==> src/rtl/timer_mc.sv <==
`default_nettype none
// ============================================================================
// timer_mc : shared prescaler feeding NUM_CH compare channels, level IRQ out
// Rev 1.0
// ============================================================================
module timer_mc #(
   parameter int NUM_CH  = 4,
   parameter int COUNT_W = 32,
   parameter int PRESC_W = 11
) (
   input  logic        clk_i,
   input  logic        reset,
   input  logic        stall_i,
   input  logic        chipselect,
   input  logic        read,
   input  logic        write,
   input  logic [4:0]  address,
   input  logic [31:0] writedata,
   output logic [31:0] readdata,
   output logic        intr_o
);
   localparam logic [1:0] C_OFF_CTRL  = 2'd0;
   localparam logic [1:0] C_OFF_COUNT = 2'd1;
   localparam logic [1:0] C_OFF_CMP   = 2'd2;
   localparam logic [1:0] C_OFF_STAT  = 2'd2;
   localparam logic [1:0] C_OFF_IRQEN = 2'd3;
   localparam logic [1:0] C_OFF_GCTRL = 2'd1;
   localparam logic [1:0] C_OFF_PRESC = 2'd0;

   logic [PRESC_W-1:0] presc_q, presc_d;
   logic [PRESC_W-1:0] div_q, div_d;
   logic               gen_q, gen_d;
   logic               tick_q, tick_d;
   logic [NUM_CH-1:0]  status_q, status_d;
   logic [NUM_CH-1:0]  irq_en_q, irq_en_d;
   logic [NUM_CH-1:0]  ch_en_q, ch_en_d;
   logic [NUM_CH-1:0]  oneshot_q, oneshot_d;
   logic [COUNT_W-1:0] count_q [NUM_CH];
   logic [COUNT_W-1:0] count_d [NUM_CH];
   logic [COUNT_W-1:0] cmp_q [NUM_CH];
   logic [COUNT_W-1:0] cmp_d [NUM_CH];
   logic [31:0]        readdata_q, readdata_d;

   logic               wr_en;
   logic               rd_en;
   logic [2:0]         slot;
   logic [1:0]         offs;
   logic [NUM_CH-1:0]  ch_sel;
   logic [NUM_CH-1:0]  event_w;
   logic [31:0]        rdata_w;

   assign wr_en = chipselect & write;
   assign rd_en = chipselect & read;
   assign slot  = address[4:2];
   assign offs  = address[1:0];

   // Slot 0 holds the global registers; channel n lives in slot n+1.
   always_comb begin
      ch_sel = '0;
      for (int n = 0; n < NUM_CH; n++) begin
         ch_sel[n] = (slot == 3'(n + 1));
      end
   end

   // Divider wraps on >= so a PRESC lowered mid-count cannot run away.
   always_comb begin
      div_d  = '0;
      tick_d = 1'b0;
      if (gen_q) begin
         div_d  = (div_q >= presc_q) ? '0 : div_q + PRESC_W'(1);
         tick_d = (div_q == presc_q) & ~stall_i;
      end
   end

   always_comb begin
      ch_en_d   = ch_en_q;
      oneshot_d = oneshot_q;
      event_w   = '0;
      for (int n = 0; n < NUM_CH; n++) begin
         count_d[n] = count_q[n];
         cmp_d[n]   = cmp_q[n];
         if (tick_q && ch_en_q[n] &&
             !(wr_en && ch_sel[n] && (offs == C_OFF_CTRL || offs == C_OFF_COUNT))) begin
            if (cmp_q[n] == '0) begin
               count_d[n] = '0;
            end else if (count_q[n] == cmp_q[n]) begin
               count_d[n] = '0;
               event_w[n] = 1'b1;
               if (oneshot_q[n]) begin
                  ch_en_d[n] = 1'b0;
               end
            end else begin
               count_d[n] = count_q[n] + COUNT_W'(1);
            end
         end
         if (wr_en && ch_sel[n]) begin
            case (offs)
               C_OFF_CTRL: begin
                  ch_en_d[n]   = writedata[0];
                  oneshot_d[n] = writedata[1];
               end
               C_OFF_COUNT: count_d[n] = writedata[COUNT_W-1:0];
               C_OFF_CMP:   cmp_d[n]   = writedata[COUNT_W-1:0];
               default: ;
            endcase
         end
      end
   end

   // A flag raised this cycle survives a simultaneous W1C.
   always_comb begin
      presc_d  = presc_q;
      gen_d    = gen_q;
      irq_en_d = irq_en_q;
      status_d = status_q;
      if (wr_en && slot == 3'd0) begin
         case (offs)
            C_OFF_PRESC: presc_d  = writedata[PRESC_W-1:0];
            C_OFF_GCTRL: gen_d    = writedata[0];
            C_OFF_STAT:  status_d = status_q & ~writedata[NUM_CH-1:0];
            C_OFF_IRQEN: irq_en_d = writedata[NUM_CH-1:0];
            default: ;
         endcase
      end
      status_d = status_d | event_w;
   end

   always_comb begin
      rdata_w = '0;
      if (slot == 3'd0) begin
         case (offs)
            C_OFF_PRESC: rdata_w[PRESC_W-1:0] = presc_q;
            C_OFF_GCTRL: rdata_w[0]           = gen_q;
            C_OFF_STAT:  rdata_w[NUM_CH-1:0]  = status_q;
            C_OFF_IRQEN: rdata_w[NUM_CH-1:0]  = irq_en_q;
            default: ;
         endcase
      end else begin
         for (int n = 0; n < NUM_CH; n++) begin
            if (ch_sel[n]) begin
               case (offs)
                  C_OFF_CTRL: begin
                     rdata_w[0] = ch_en_q[n];
                     rdata_w[1] = oneshot_q[n];
                  end
                  C_OFF_COUNT: rdata_w[COUNT_W-1:0] = count_q[n];
                  C_OFF_CMP:   rdata_w[COUNT_W-1:0] = cmp_q[n];
                  default: ;
               endcase
            end
         end
      end
      readdata_d = rd_en ? rdata_w : readdata_q;
   end

   always_ff @(posedge clk_i or posedge reset) begin
      if (reset) begin
         presc_q    <= '0;
         div_q      <= '0;
         gen_q      <= 1'b0;
         tick_q     <= 1'b0;
         status_q   <= '0;
         irq_en_q   <= '0;
         ch_en_q    <= '0;
         oneshot_q  <= '0;
         readdata_q <= '0;
         for (int n = 0; n < NUM_CH; n++) begin
            count_q[n] <= '0;
            cmp_q[n]   <= '0;
         end
      end else begin
         presc_q    <= presc_d;
         div_q      <= div_d;
         gen_q      <= gen_d;
         tick_q     <= tick_d;
         status_q   <= status_d;
         irq_en_q   <= irq_en_d;
         ch_en_q    <= ch_en_d;
         oneshot_q  <= oneshot_d;
         readdata_q <= readdata_d;
         for (int n = 0; n < NUM_CH; n++) begin
            count_q[n] <= count_d[n];
            cmp_q[n]   <= cmp_d[n];
         end
      end
   end

   assign readdata = readdata_q;
   assign intr_o   = |(status_q & irq_en_q);

endmodule
`default_nettype wire

==> config.mk <==
export PLATFORM = ihp-sg13g2
export DESIGN_NAME = timer_mc
export DESIGN_NICKNAME = d
export VERILOG_FILES = /design/src/rtl/timer_mc.sv
export SDC_FILE = /design/constraint.sdc
export NUM_CORES = 1
export LEC_CHECK = 0
export BUFFER_PORTS_ARGS = -buffer_cell sg13g2_buf_2
export CORE_ASPECT_RATIO = 0.9
export CORE_MARGIN = 30
export CORE_UTILIZATION = 55
export DETAILED_ROUTE_END_ITERATION = 7
export PLACE_DENSITY = 0.79
export SETUP_SLACK_MARGIN = 0.5
export SYNTH_ARGS = -nofsm -noshare
export SYNTH_HDL_FRONTEND = slang
export SYNTH_SLANG_ARGS = --single-unit
==> constraint.sdc <==
create_clock -name clk_i -period 8.8 [get_ports clk_i]
set_input_delay 1.32 -clock clk_i [delete_from_list [all_inputs] [get_ports clk_i]]
set_output_delay 1.32 -clock clk_i [all_outputs]
set_load 0.005 [all_outputs]
==> ihp-sg13g2_excerpts/config.mk <==
# From ihp-sg13g2/config.mk (excerpt)
# The design's config.mk overrides what is set with ?=.
export DONT_USE_CELLS += \
sg13g2_lgcp_1 \
sg13g2_sighold \
sg13g2_slgcp_1 \
sg13g2_dfrbp_2
export IO_PLACER_V ?= Metal2
export IO_PLACER_H ?= Metal3
export MIN_ROUTING_LAYER    ?= Metal2
export MAX_ROUTING_LAYER    ?= Metal5
==> ihp-sg13g2_excerpts/tech.lef <==
# From ihp-sg13g2/lef/sg13g2_tech.lef (excerpt)
LAYER Metal2
  TYPE ROUTING ;
  DIRECTION VERTICAL ;
  PITCH 0.48 ;
  WIDTH 0.20 ;
END Metal2
LAYER Metal3
  TYPE ROUTING ;
  DIRECTION HORIZONTAL ;
  PITCH 0.42 ;
  WIDTH 0.20 ;
END Metal3
LAYER Metal4
  TYPE ROUTING ;
  DIRECTION VERTICAL ;
  PITCH 0.48 ;
  WIDTH 0.20 ;
END Metal4
LAYER Metal5
  TYPE ROUTING ;
  DIRECTION HORIZONTAL ;
  PITCH 0.42 ;
  WIDTH 0.20 ;
END Metal5
# From ihp-sg13g2/lef/sg13g2_stdcell.lef (excerpt)
SITE CoreSite
  CLASS CORE ;
  SIZE 0.48 BY 3.78 ;
END CoreSite
==> ihp-sg13g2_excerpts/setRC.tcl <==
# From ihp-sg13g2/setRC.tcl (excerpt)
# Resistance in kohm and capacitance in pF, per um of wire. Final timing uses extracted values instead.
set_layer_rc -layer Metal2 -resistance 2.53519E-03 -capacitance 1.69121E-04
set_layer_rc -layer Metal3 -resistance 1.54329E-03 -capacitance 1.82832E-04
set_layer_rc -layer Metal4 -resistance 6.31424E-04 -capacitance 1.66454E-04
set_layer_rc -layer Metal5 -resistance 6.84051E-04 -capacitance 8.57431E-05
set_wire_rc -signal -resistance 2.07259E-03 -capacitance 1.73072E-04
set_wire_rc -clock -resistance 2.48603E-03 -capacitance 1.44812E-04
==> ihp-sg13g2_excerpts/cells.lib <==
/* Parts of the Liberty data used for synthesis and timing (excerpt, values as in the source). It
   holds, for a selection of cell families, the type with the most total area after synthesis. It
   also covers part of the worst setup path after layout. Delay tables are given for some arcs of
   that path. Everything else is left out. */
/* ihp-sg13g2/lib/sg13g2_stdcell_typ_1p20V_25C.lib */
library (sg13g2_stdcell_typ_1p20V_25C) {
  delay_model : table_lookup;
  capacitive_load_unit (1,pf);
  leakage_power_unit : "1pW";
  time_unit : "1ns";
  voltage_unit : "1V";
  nom_temperature : 25;
  nom_voltage : 1.2;
  operating_conditions (sg13g2_stdcell_typ_1p20V_25C) {
    process : 1;
    temperature : 25;
    voltage : 1.2;
  }
  lu_table_template (TIMING_DELAY_7x7ds1) {
    variable_1 : input_net_transition;
    variable_2 : total_output_net_capacitance;
  }
  cell (sg13g2_buf_2) {
    area : 9.072;
    pin (X) {
      direction : "output";
      function : "A";
      timing () {
        related_pin : "A";
        timing_sense : positive_unate;
        timing_type : combinational;
        cell_rise (TIMING_DELAY_7x7ds1) {
          index_1 ("0.0186, 0.0966, 0.174, 0.3294, 0.6408, 1.263, 2.5074");
          index_2 ("0.001, 0.0468, 0.078, 0.1296, 0.216, 0.36, 0.6");
          values ( \
            "0.0560683, 0.126202, 0.169967, 0.241918, 0.362315, 0.562233, 0.895548", \
            "0.0935084, 0.164723, 0.20844, 0.280341, 0.400506, 0.601202, 0.934418", \
            "0.117733, 0.190429, 0.234213, 0.306203, 0.42641, 0.626761, 0.960431", \
            "0.152792, 0.229717, 0.272788, 0.344359, 0.46425, 0.664215, 0.997503", \
            "0.200937, 0.287749, 0.330368, 0.401223, 0.520785, 0.719891, 1.05289", \
            "0.26609, 0.368462, 0.411913, 0.48229, 0.601108, 0.800279, 1.13212", \
            "0.354724, 0.48041, 0.528316, 0.600564, 0.719995, 0.917843, 1.24889" \
          );
        }
      }
    }
    pin (A) {
      direction : "input";
      capacitance : 0.00261926;
    }
  }
  cell (sg13g2_dfrbpq_1) {
    area : 48.9888;
    cell_leakage_power : 510.516;
    pin (Q) {
      direction : "output";
      function : "IQ";
    }
    pin (CLK) {
      direction : "input";
      capacitance : 0.00276968;
    }
    pin (D) {
      direction : "input";
      capacitance : 0.00141962;
    }
    pin (RESET_B) {
      direction : "input";
      capacitance : 0.00508666;
    }
    ff (IQ,IQN) {
      clear : "RESET_B'";
      clocked_on : "CLK";
      next_state : "D";
    }
  }
  cell (sg13g2_mux2_1) {
    area : 18.144;
    cell_leakage_power : 246.339;
    pin (X) {
      direction : "output";
      function : "(!S*A0)+(S*A1)";
    }
    pin (A0) {
      direction : "input";
      capacitance : 0.00278055;
    }
    pin (A1) {
      direction : "input";
      capacitance : 0.00288461;
    }
    pin (S) {
      direction : "input";
      capacitance : 0.00505031;
    }
  }
  cell (sg13g2_nor2b_1) {
    area : 9.072;
    pin (Y) {
      direction : "output";
      function : "!(A+!B_N)";
      timing () {
        related_pin : "B_N";
        timing_sense : positive_unate;
        timing_type : combinational;
        cell_rise (TIMING_DELAY_7x7ds1) {
          index_1 ("0.0186, 0.0966, 0.174, 0.3294, 0.6408, 1.263, 2.5074");
          index_2 ("0.001, 0.0234, 0.039, 0.0648, 0.108, 0.18, 0.3");
          values ( \
            "0.0718906, 0.203199, 0.292994, 0.441362, 0.689935, 1.10338, 1.79305", \
            "0.105429, 0.236985, 0.327056, 0.475574, 0.724119, 1.13847, 1.82787", \
            "0.126989, 0.258726, 0.348764, 0.49739, 0.746092, 1.15988, 1.85035", \
            "0.15766, 0.290193, 0.380441, 0.529099, 0.777586, 1.19165, 1.88131", \
            "0.199678, 0.335331, 0.425212, 0.574097, 0.822785, 1.23694, 1.92687", \
            "0.257633, 0.399417, 0.489182, 0.638048, 0.887326, 1.3009, 1.99071", \
            "0.33249, 0.488753, 0.578974, 0.728364, 0.977157, 1.39116, 2.08124" \
          );
        }
      }
    }
    pin (A) {
      direction : "input";
      capacitance : 0.00292348;
    }
    pin (B_N) {
      direction : "input";
      capacitance : 0.00226593;
    }
  }
  cell (sg13g2_xnor2_1) {
    area : 14.5152;
    cell_leakage_power : 194.767;
    pin (Y) {
      direction : "output";
      function : "!(A^B)";
    }
    pin (A) {
      direction : "input";
      capacitance : 0.00562179;
    }
    pin (B) {
      direction : "input";
      capacitance : 0.00508831;
    }
  }
}
After elaboration in Yosys (flattened, before gate mapping)
Cells that the tools add are included.
- add/subtract/negate cells: 5
- muxes and demuxes: 79
- magnitude comparators: 1
- bitwise gates (word level): 8
- reductions and logical operators: 40
- equality and inequality tests: 12
- operators with widths (kind ; number):
    32-bit two-way mux ; 25
    30-bit one-hot mux with 2 select lines ; 4
    32-bit by 1-bit adder with 32-bit output, second input constant ; 4
    32-bit == test ; 4
    32-bit zero test ; 4
    1-bit two-way mux ; 37
    11-bit two-way mux ; 3
    2-bit one-hot mux with 3 select lines ; 4
    2-bit AND reduction ; 11
    21-bit two-way mux ; 1
    1-bit logical AND ; 17
    11-bit by 1-bit adder with 11-bit output, second input constant ; 1
    11-bit == test ; 1
    11-bit greater-or-equal comparator ; 1
    3-bit one-hot mux with 3 select lines ; 1
    4-bit bitwise AND ; 2
    4-bit two-way mux ; 2
    7-bit two-way mux ; 1
    3-bit by 2-bit == test with 1-bit output, second input constant ; 2
    2-bit == test, second input constant ; 2
    1-bit zero test ; 4
    4-bit inverter ; 1
    4-bit bitwise OR ; 1
    1-bit one-hot mux with 4 select lines ; 1
    9 further kinds ; 11
- input port bits: 43
- bits in registers: 328
- logic and storage cells: 165

Longest topological paths before layout
- depth in word-level cells: 11
- depth in mapped cells: 11
- gate-level depth less buffers: 6

Worst setup path after synthesis
OpenSTA, ideal clock, no wires.
- path type: input -> register
- from: input port address[1]
- to: register count_q[115] in the netlist's numbering
- setup time: 0.129 ns
- stages on the path: 11
- path slack: 6.389 ns
- path buffers: 5
- data arrival time: 2.282 ns
- cell sequence: buf_2 > nand3b_1 > buf_4 > or2_1 > buf_2 > nor2_1 > buf_2 > buf_4 > a21oi_1 > mux2_1 > nor3_1
- RTL lines (item ; line ; source):
    start: declaration ; 17 ; input logic [4:0] address,
    end signal: indexed assignment ; 182 ; count_q[n] <= count_d[n];
    end: declaration ; 38 ; logic [COUNT_W-1:0] count_q [NUM_CH];

Worst setup path in the final report
- from: input port address[1]
- to: register cmp_q[93] in the netlist's numbering
- word-level cells in the longest chain between the ends: 2
- RTL lines (item ; line ; source):
    2-bit == test ; 97 ; case (offs)
    2-bit AND reduction (no source line) ; - ;
    end signal: indexed assignment ; 183 ; cmp_q[n] <= cmp_d[n];
    end: declaration ; 40 ; logic [COUNT_W-1:0] cmp_q [NUM_CH];
No other way between the ends.
A chain may end at the register's enable or synchronous reset.

The excerpt's cells in the synthesized netlist
- instances and area (cell type ; number ; area (um^2)):
    dfrbpq_1 ; 328 ; 16068.3
    mux2_1 ; 148 ; 2685.3
    xnor2_1 ; 157 ; 2278.9
    buf_2 ; 211 ; 1914.2
    nor2b_1 ; 16 ; 145.2
    types not in the excerpt (33) ; 1672 ; 16927.7
    all cells ; 2532 ; 40019.6

Worst setup path after layout, arc by arc
With extracted wires. A load is pins plus wire; the timer also models wire resistance, so a delay can differ from the table's value at that load.
- path type: input -> register
- input arrival: 1.3200 ns
- arc by arc (cell type ; arc ; edge in and out ; wire delay to the input (ns) ; slew at the input (ns) ; fanout ; load (pF) ; cell delay (ns) ; output arrival (ns)):
    buf_2 ; A -> X ; rise -> rise ; 0.0002 ; 0.0004 ; 5 ; 0.0208 ; 0.0773 ; 1.3975
    buf_1 ; A -> X ; rise -> rise ; 0.0003 ; 0.0515 ; 6 ; 0.0352 ; 0.1622 ; 1.5600
    nor2b_1 ; B_N -> Y ; rise -> rise ; 0.0005 ; 0.1489 ; 4 ; 0.0209 ; 0.2368 ; 1.7973
    nand3_1 ; C -> Y ; rise -> fall ; 0.0006 ; 0.1874 ; 4 ; 0.0263 ; 0.2714 ; 2.0693
    nor2_1 ; B -> Y ; fall -> rise ; 0.0003 ; 0.2382 ; 8 ; 0.0544 ; 0.4453 ; 2.5148
    buf_1 ; A -> X ; rise -> rise ; 0.0003 ; 0.4630 ; 8 ; 0.0525 ; 0.3028 ; 2.8179
    buf_1 ; A -> X ; rise -> rise ; 0.0009 ; 0.2195 ; 4 ; 0.0312 ; 0.2013 ; 3.0202
    buf_1 ; A -> X ; rise -> rise ; 0.0007 ; 0.1336 ; 8 ; 0.0552 ; 0.2479 ; 3.2688
    mux2_1 ; S -> X ; rise -> fall ; 0.0006 ; 0.2292 ; 1 ; 0.0061 ; 0.2191 ; 3.4885
- data arrival time: 3.4886 ns
- required time: 8.9526 ns
- path slack: 5.4640 ns

==> results.txt <==
----------------------------------------------------
[Power]
  Leakage ... between 2000 and 2500 nW
  Worst IR drop on VDD ... 2.24 mV
  Power per standard cell area ... 109 nW/µm²

[Critical path]
  Critical Setup Path Class ... in2reg
  Required time worst endpoint ... around 9000 ps
  Type of element capturing the critical path ... flop
  Largest driver fanout on the critical path ... 8
  Arrival time of data at the critical path endpoint ... ~3500 ps
  Start of the worst register-to-register path ... count_q[55]$_DFF_PP0_
  CP Launch Type ... input pin
  Reg2Reg Capture Point ... count_q[49]$_DFF_PP0_
  Depth of the worst register-to-register path ... 7
  Flop-to-flop setup slack ... 6470 ps

[Layout]
  Layout Utilization ... roughly 55%
  Number of antenna repair diodes ... 0
  Area grow syn2layout ... -0.621%
  Fin area ... 39800 µm²
  Share of final-layout standard cells stronger than drive strength 1 ... about 7.0%
  Post-layout instance count excluding filler cells ... ~2.4k
  Count of nets after finishing ... approximately 2.5k

[Die]
  Std cell rows ... 67
  Core Box Area ... between 70000 and 80000 µm²
  Area of the die ... ~110000 µm²
  # Taps ... 0
  Horizontal die dimension ... 344 µm
  Die height ... approximately 320 µm
  I/O pin count ... 76
  Starting density of the core ... a little under three fifths

[Synthesis]
  Number of distinct library cell variants in the gate-level netlist after synthesis ... 38
  Flip-flop and latch count after synthesis ... roughly 330
  Leading register cell type out of synthesis ... sg13g2_dfrbpq_1
  Area share of the largest cell type after synthesis ... between 40% and 50%
  Number of instances in the synthesized netlist ... 2532
  Post-synthesis sequential area ratio ... 40.2%
  Synthesized netlist net count ... 2575
  Leading area contributor after synthesis ... sg13g2_dfrbpq_1
  Synthesis warning total ... 1
  Cell Area, Synth ... around 40000 µm²
  Mapped Avg Cell Area ... ~16 µm²
  Synth top area cells ... sg13g2_dfrbpq_1 40%, sg13g2_mux2_1 6.7%, sg13g2_xnor2_1 5.7%

[Drt]
  Number of vias in the routed layout ... 19.0k
  Count of antenna-violating nets left after detailed routing ... 0
  DR WL/cell ... ~40 µm
  DRC violation total after the first TritonRoute iteration ... ~1.9k
  First-pass detailed-route iteration total ... 5
  Post-route DRC ... 0
  Detailed-route vias per instance ... approximately 7.9
  Total wirelength of the detailed-routed design ... approximately 100 mm

[Min path]
  Number of cells on the worst hold path ... 2
  Min-Delay Startpoint ... readdata[27]$_DFFE_PP0P_
  Hold worst-path end ... readdata[27]$_DFFE_PP0P_
  Worst hold path type ... reg2reg

[Timing]
  Rel. slew slack ... around 75%
  Final cycle utilization of the critical path ... a little under two fifths
  Worst Hold Slack ... 279 ps
  Max-slew violations ... 0
  Max Fclk ... roughly 300 MHz
  RSZ-0062 raised after global routing ... false
  Final Skew ... 6.85 ps
  Shortest period the worst path allows ... roughly 3300 ps
  Max-fanout violation count ... 0
  Worst slew pin tran ... 620 ps
  Post-Route Setup TNS ... 0 ps
  Final-report hold violation count ... 0
  Final setup viols ... 0

[CTS]
  H-tree depth ... 3
  Resize count post-CTS ... 0
  Clock Sinks ... around 330
  Clock Latency Late Sink ... about 280 ps
  Clock slew seen by the registers of the worst setup and hold paths ... roughly 20 ps
  Clock tree from TritonCTS ... done
  Post CTS Setup Buffer Count ... 0
  Worst-case clock buffer depth ... 3
  Cell at the root of the clock tree ... sg13g2_buf_16
  CTS Hold Bufs ... 0
  Number of buffers added by the clock tree synthesis step ... 50

[Place]
  Gp weighted congestion ... about 0.57
  Half-perimeter wire length after placement ... 76.5 mm
  Total placed instance area ... ~37000 µm²
  Number of placed instances, taps included ... approximately 2.4k
  Input/output buffers ... between 70 and 80

[Global routing]
  Congestion Overflow GR ... 0
  First-pass GRT wire length ... around 140 mm
  Antenna violations before repair ... 1
  Maximum number of pins on one net before global-route repair ... 9
  Total Routing Usage GR ... around 11%
  Via count of the first global-routing pass ... roughly 18k

[Run]
  Number of max-cap violations ... 0

[Status]
  Status ... completed

----------------------------------------------------
## where the power goes
part	total [W]	switching (W)	internal (W)
registers	0.00242	0.000184	0.00224
logic	0.000492	0.000270	0.000222
clock network	0.00141	0.000472	0.000941
## logic make-up after synthesis
family | Yosys count | synth area share [%]
AO/OA/AOI/OAI | 441 | 11.3
buffers and inverters | 528 | 13.8
AND/OR/NAND/NOR | 870 | 20.2
XOR/XNOR | 216 | 7.83
flip-flops | 328 | 40.2
multiplexers | 149 | 6.81
## through the flow
stage,setup WS [ps],power [W]
final,5460,0.00433
after detailed placement,5310,0.00290
after global routing,5440,0.00442
after floorplan,1750,0.00287
after CTS,5600,0.00430
after global placement,5440,0.00288
## cell usage in the layout (no fill, tap or decap), drive strengths merged, types with 4 or more instances in the layout
master	Yosys	final
and2	27	27
nand2	243	243
inv	56	56
mux2	148	148
or4	4	4
a21oi	65	65
nand4	82	82
dfrbpq	328	328
nor3	38	38
nand3	37	37
and3	21	21
nor4	125	125
nor2	189	189
nor2b	17	17
xor2	59	59
or3	9	9
a221oi	30	30
or2	16	16
o21ai	172	172
a22oi	161	161
and4	26	26
a21o	13	13
xnor2	157	157
nand2b	28	28
buf	472	364
nand3b	8	8
## per-layer routing
| layer | part of all wire [%] | vias up | global-route usage, % | wire, µm |
|---|---|---|---|---|
| Metal5 | 0.31 | - | 0 | 299 |
| Metal4 | 9.6 | 53 | 0.933 | 9350 |
| Metal3 | 45 | 1277 | 18.5 | 44200 |
| Metal2 | 45 | 9056 | 26.8 | 43400 |
| Metal1 | - | 8645 | - | - |
## worst max-delay path, stage by stage
cell and delay [ps]:
sg13g2_buf_2 80, sg13g2_buf_1 160, sg13g2_nor2b_1 240, sg13g2_nand3_1 270, sg13g2_nor2_1 450, sg13g2_buf_1 300, sg13g2_buf_1 200, sg13g2_buf_1 250
sg13g2_mux2_1 220
## cell usage after synthesis (3+ instances only)
cell type	n
sg13g2_a21o_1	13
sg13g2_a21oi_1	62
sg13g2_a21oi_2	3
sg13g2_a221oi_1	30
sg13g2_a22oi_1	161
sg13g2_and2_1	27
sg13g2_and3_1	21
sg13g2_and4_1	26
sg13g2_buf_1	129
sg13g2_buf_16	4
sg13g2_buf_2	211
sg13g2_buf_4	94
sg13g2_buf_8	34
sg13g2_dfrbpq_1	328
sg13g2_inv_1	56
sg13g2_mux2_1	148
sg13g2_nand2_1	241
sg13g2_nand2b_1	28
sg13g2_nand3_1	37
sg13g2_nand3b_1	8
sg13g2_nand4_1	82
sg13g2_nor2_1	185
sg13g2_nor2_2	4
sg13g2_nor2b_1	16
sg13g2_nor3_1	35
sg13g2_nor3_2	3
sg13g2_nor4_1	103
sg13g2_nor4_2	22
sg13g2_o21ai_1	172
sg13g2_or2_1	16
sg13g2_or3_1	7
sg13g2_or4_1	4
sg13g2_xnor2_1	157
sg13g2_xor2_1	59
## worst max path at each step
stage	startpoint	endpoint	slack [ps]	depth (start not counted)
finish	address[1]	cmp_q[93]$_DFFE_PP0P_	5460	9
global route	address[1]	cmp_q[52]$_DFFE_PP0P_	5440	9
CTS	address[1]	cmp_q[93]$_DFFE_PP0P_	5600	9
detailed placement	address[1]	cmp_q[93]$_DFFE_PP0P_	5310	9
global placement	address[1]	cmp_q[83]$_DFFE_PP0P_	5440	9
floorplan	reset	ch_en_q[0]$_DFF_PP0_	1750	1
## registers in the layout, summed over array words and instances (netlist names)
register,cells
readdata,32
status_q,4
gen_q,1
ch_en_q,4
irq_en_q,4
oneshot_q,4
tick_q,1
count_q,128
presc_q,11
div_q,11
cmp_q,128
## cell type report
| type | count | area [µm²] |
|---|---|---|
| fillers | 3806 | 32100 |
| inverters | 56 | 305 |
| clock buffers | 57 | 2590 |
| multi-input cells | 1676 | 18500 |
| repair buffers | 307 | 2360 |
| flip-flops and latches | 328 | 16100 |
Power figures use the tool's default switching activity.
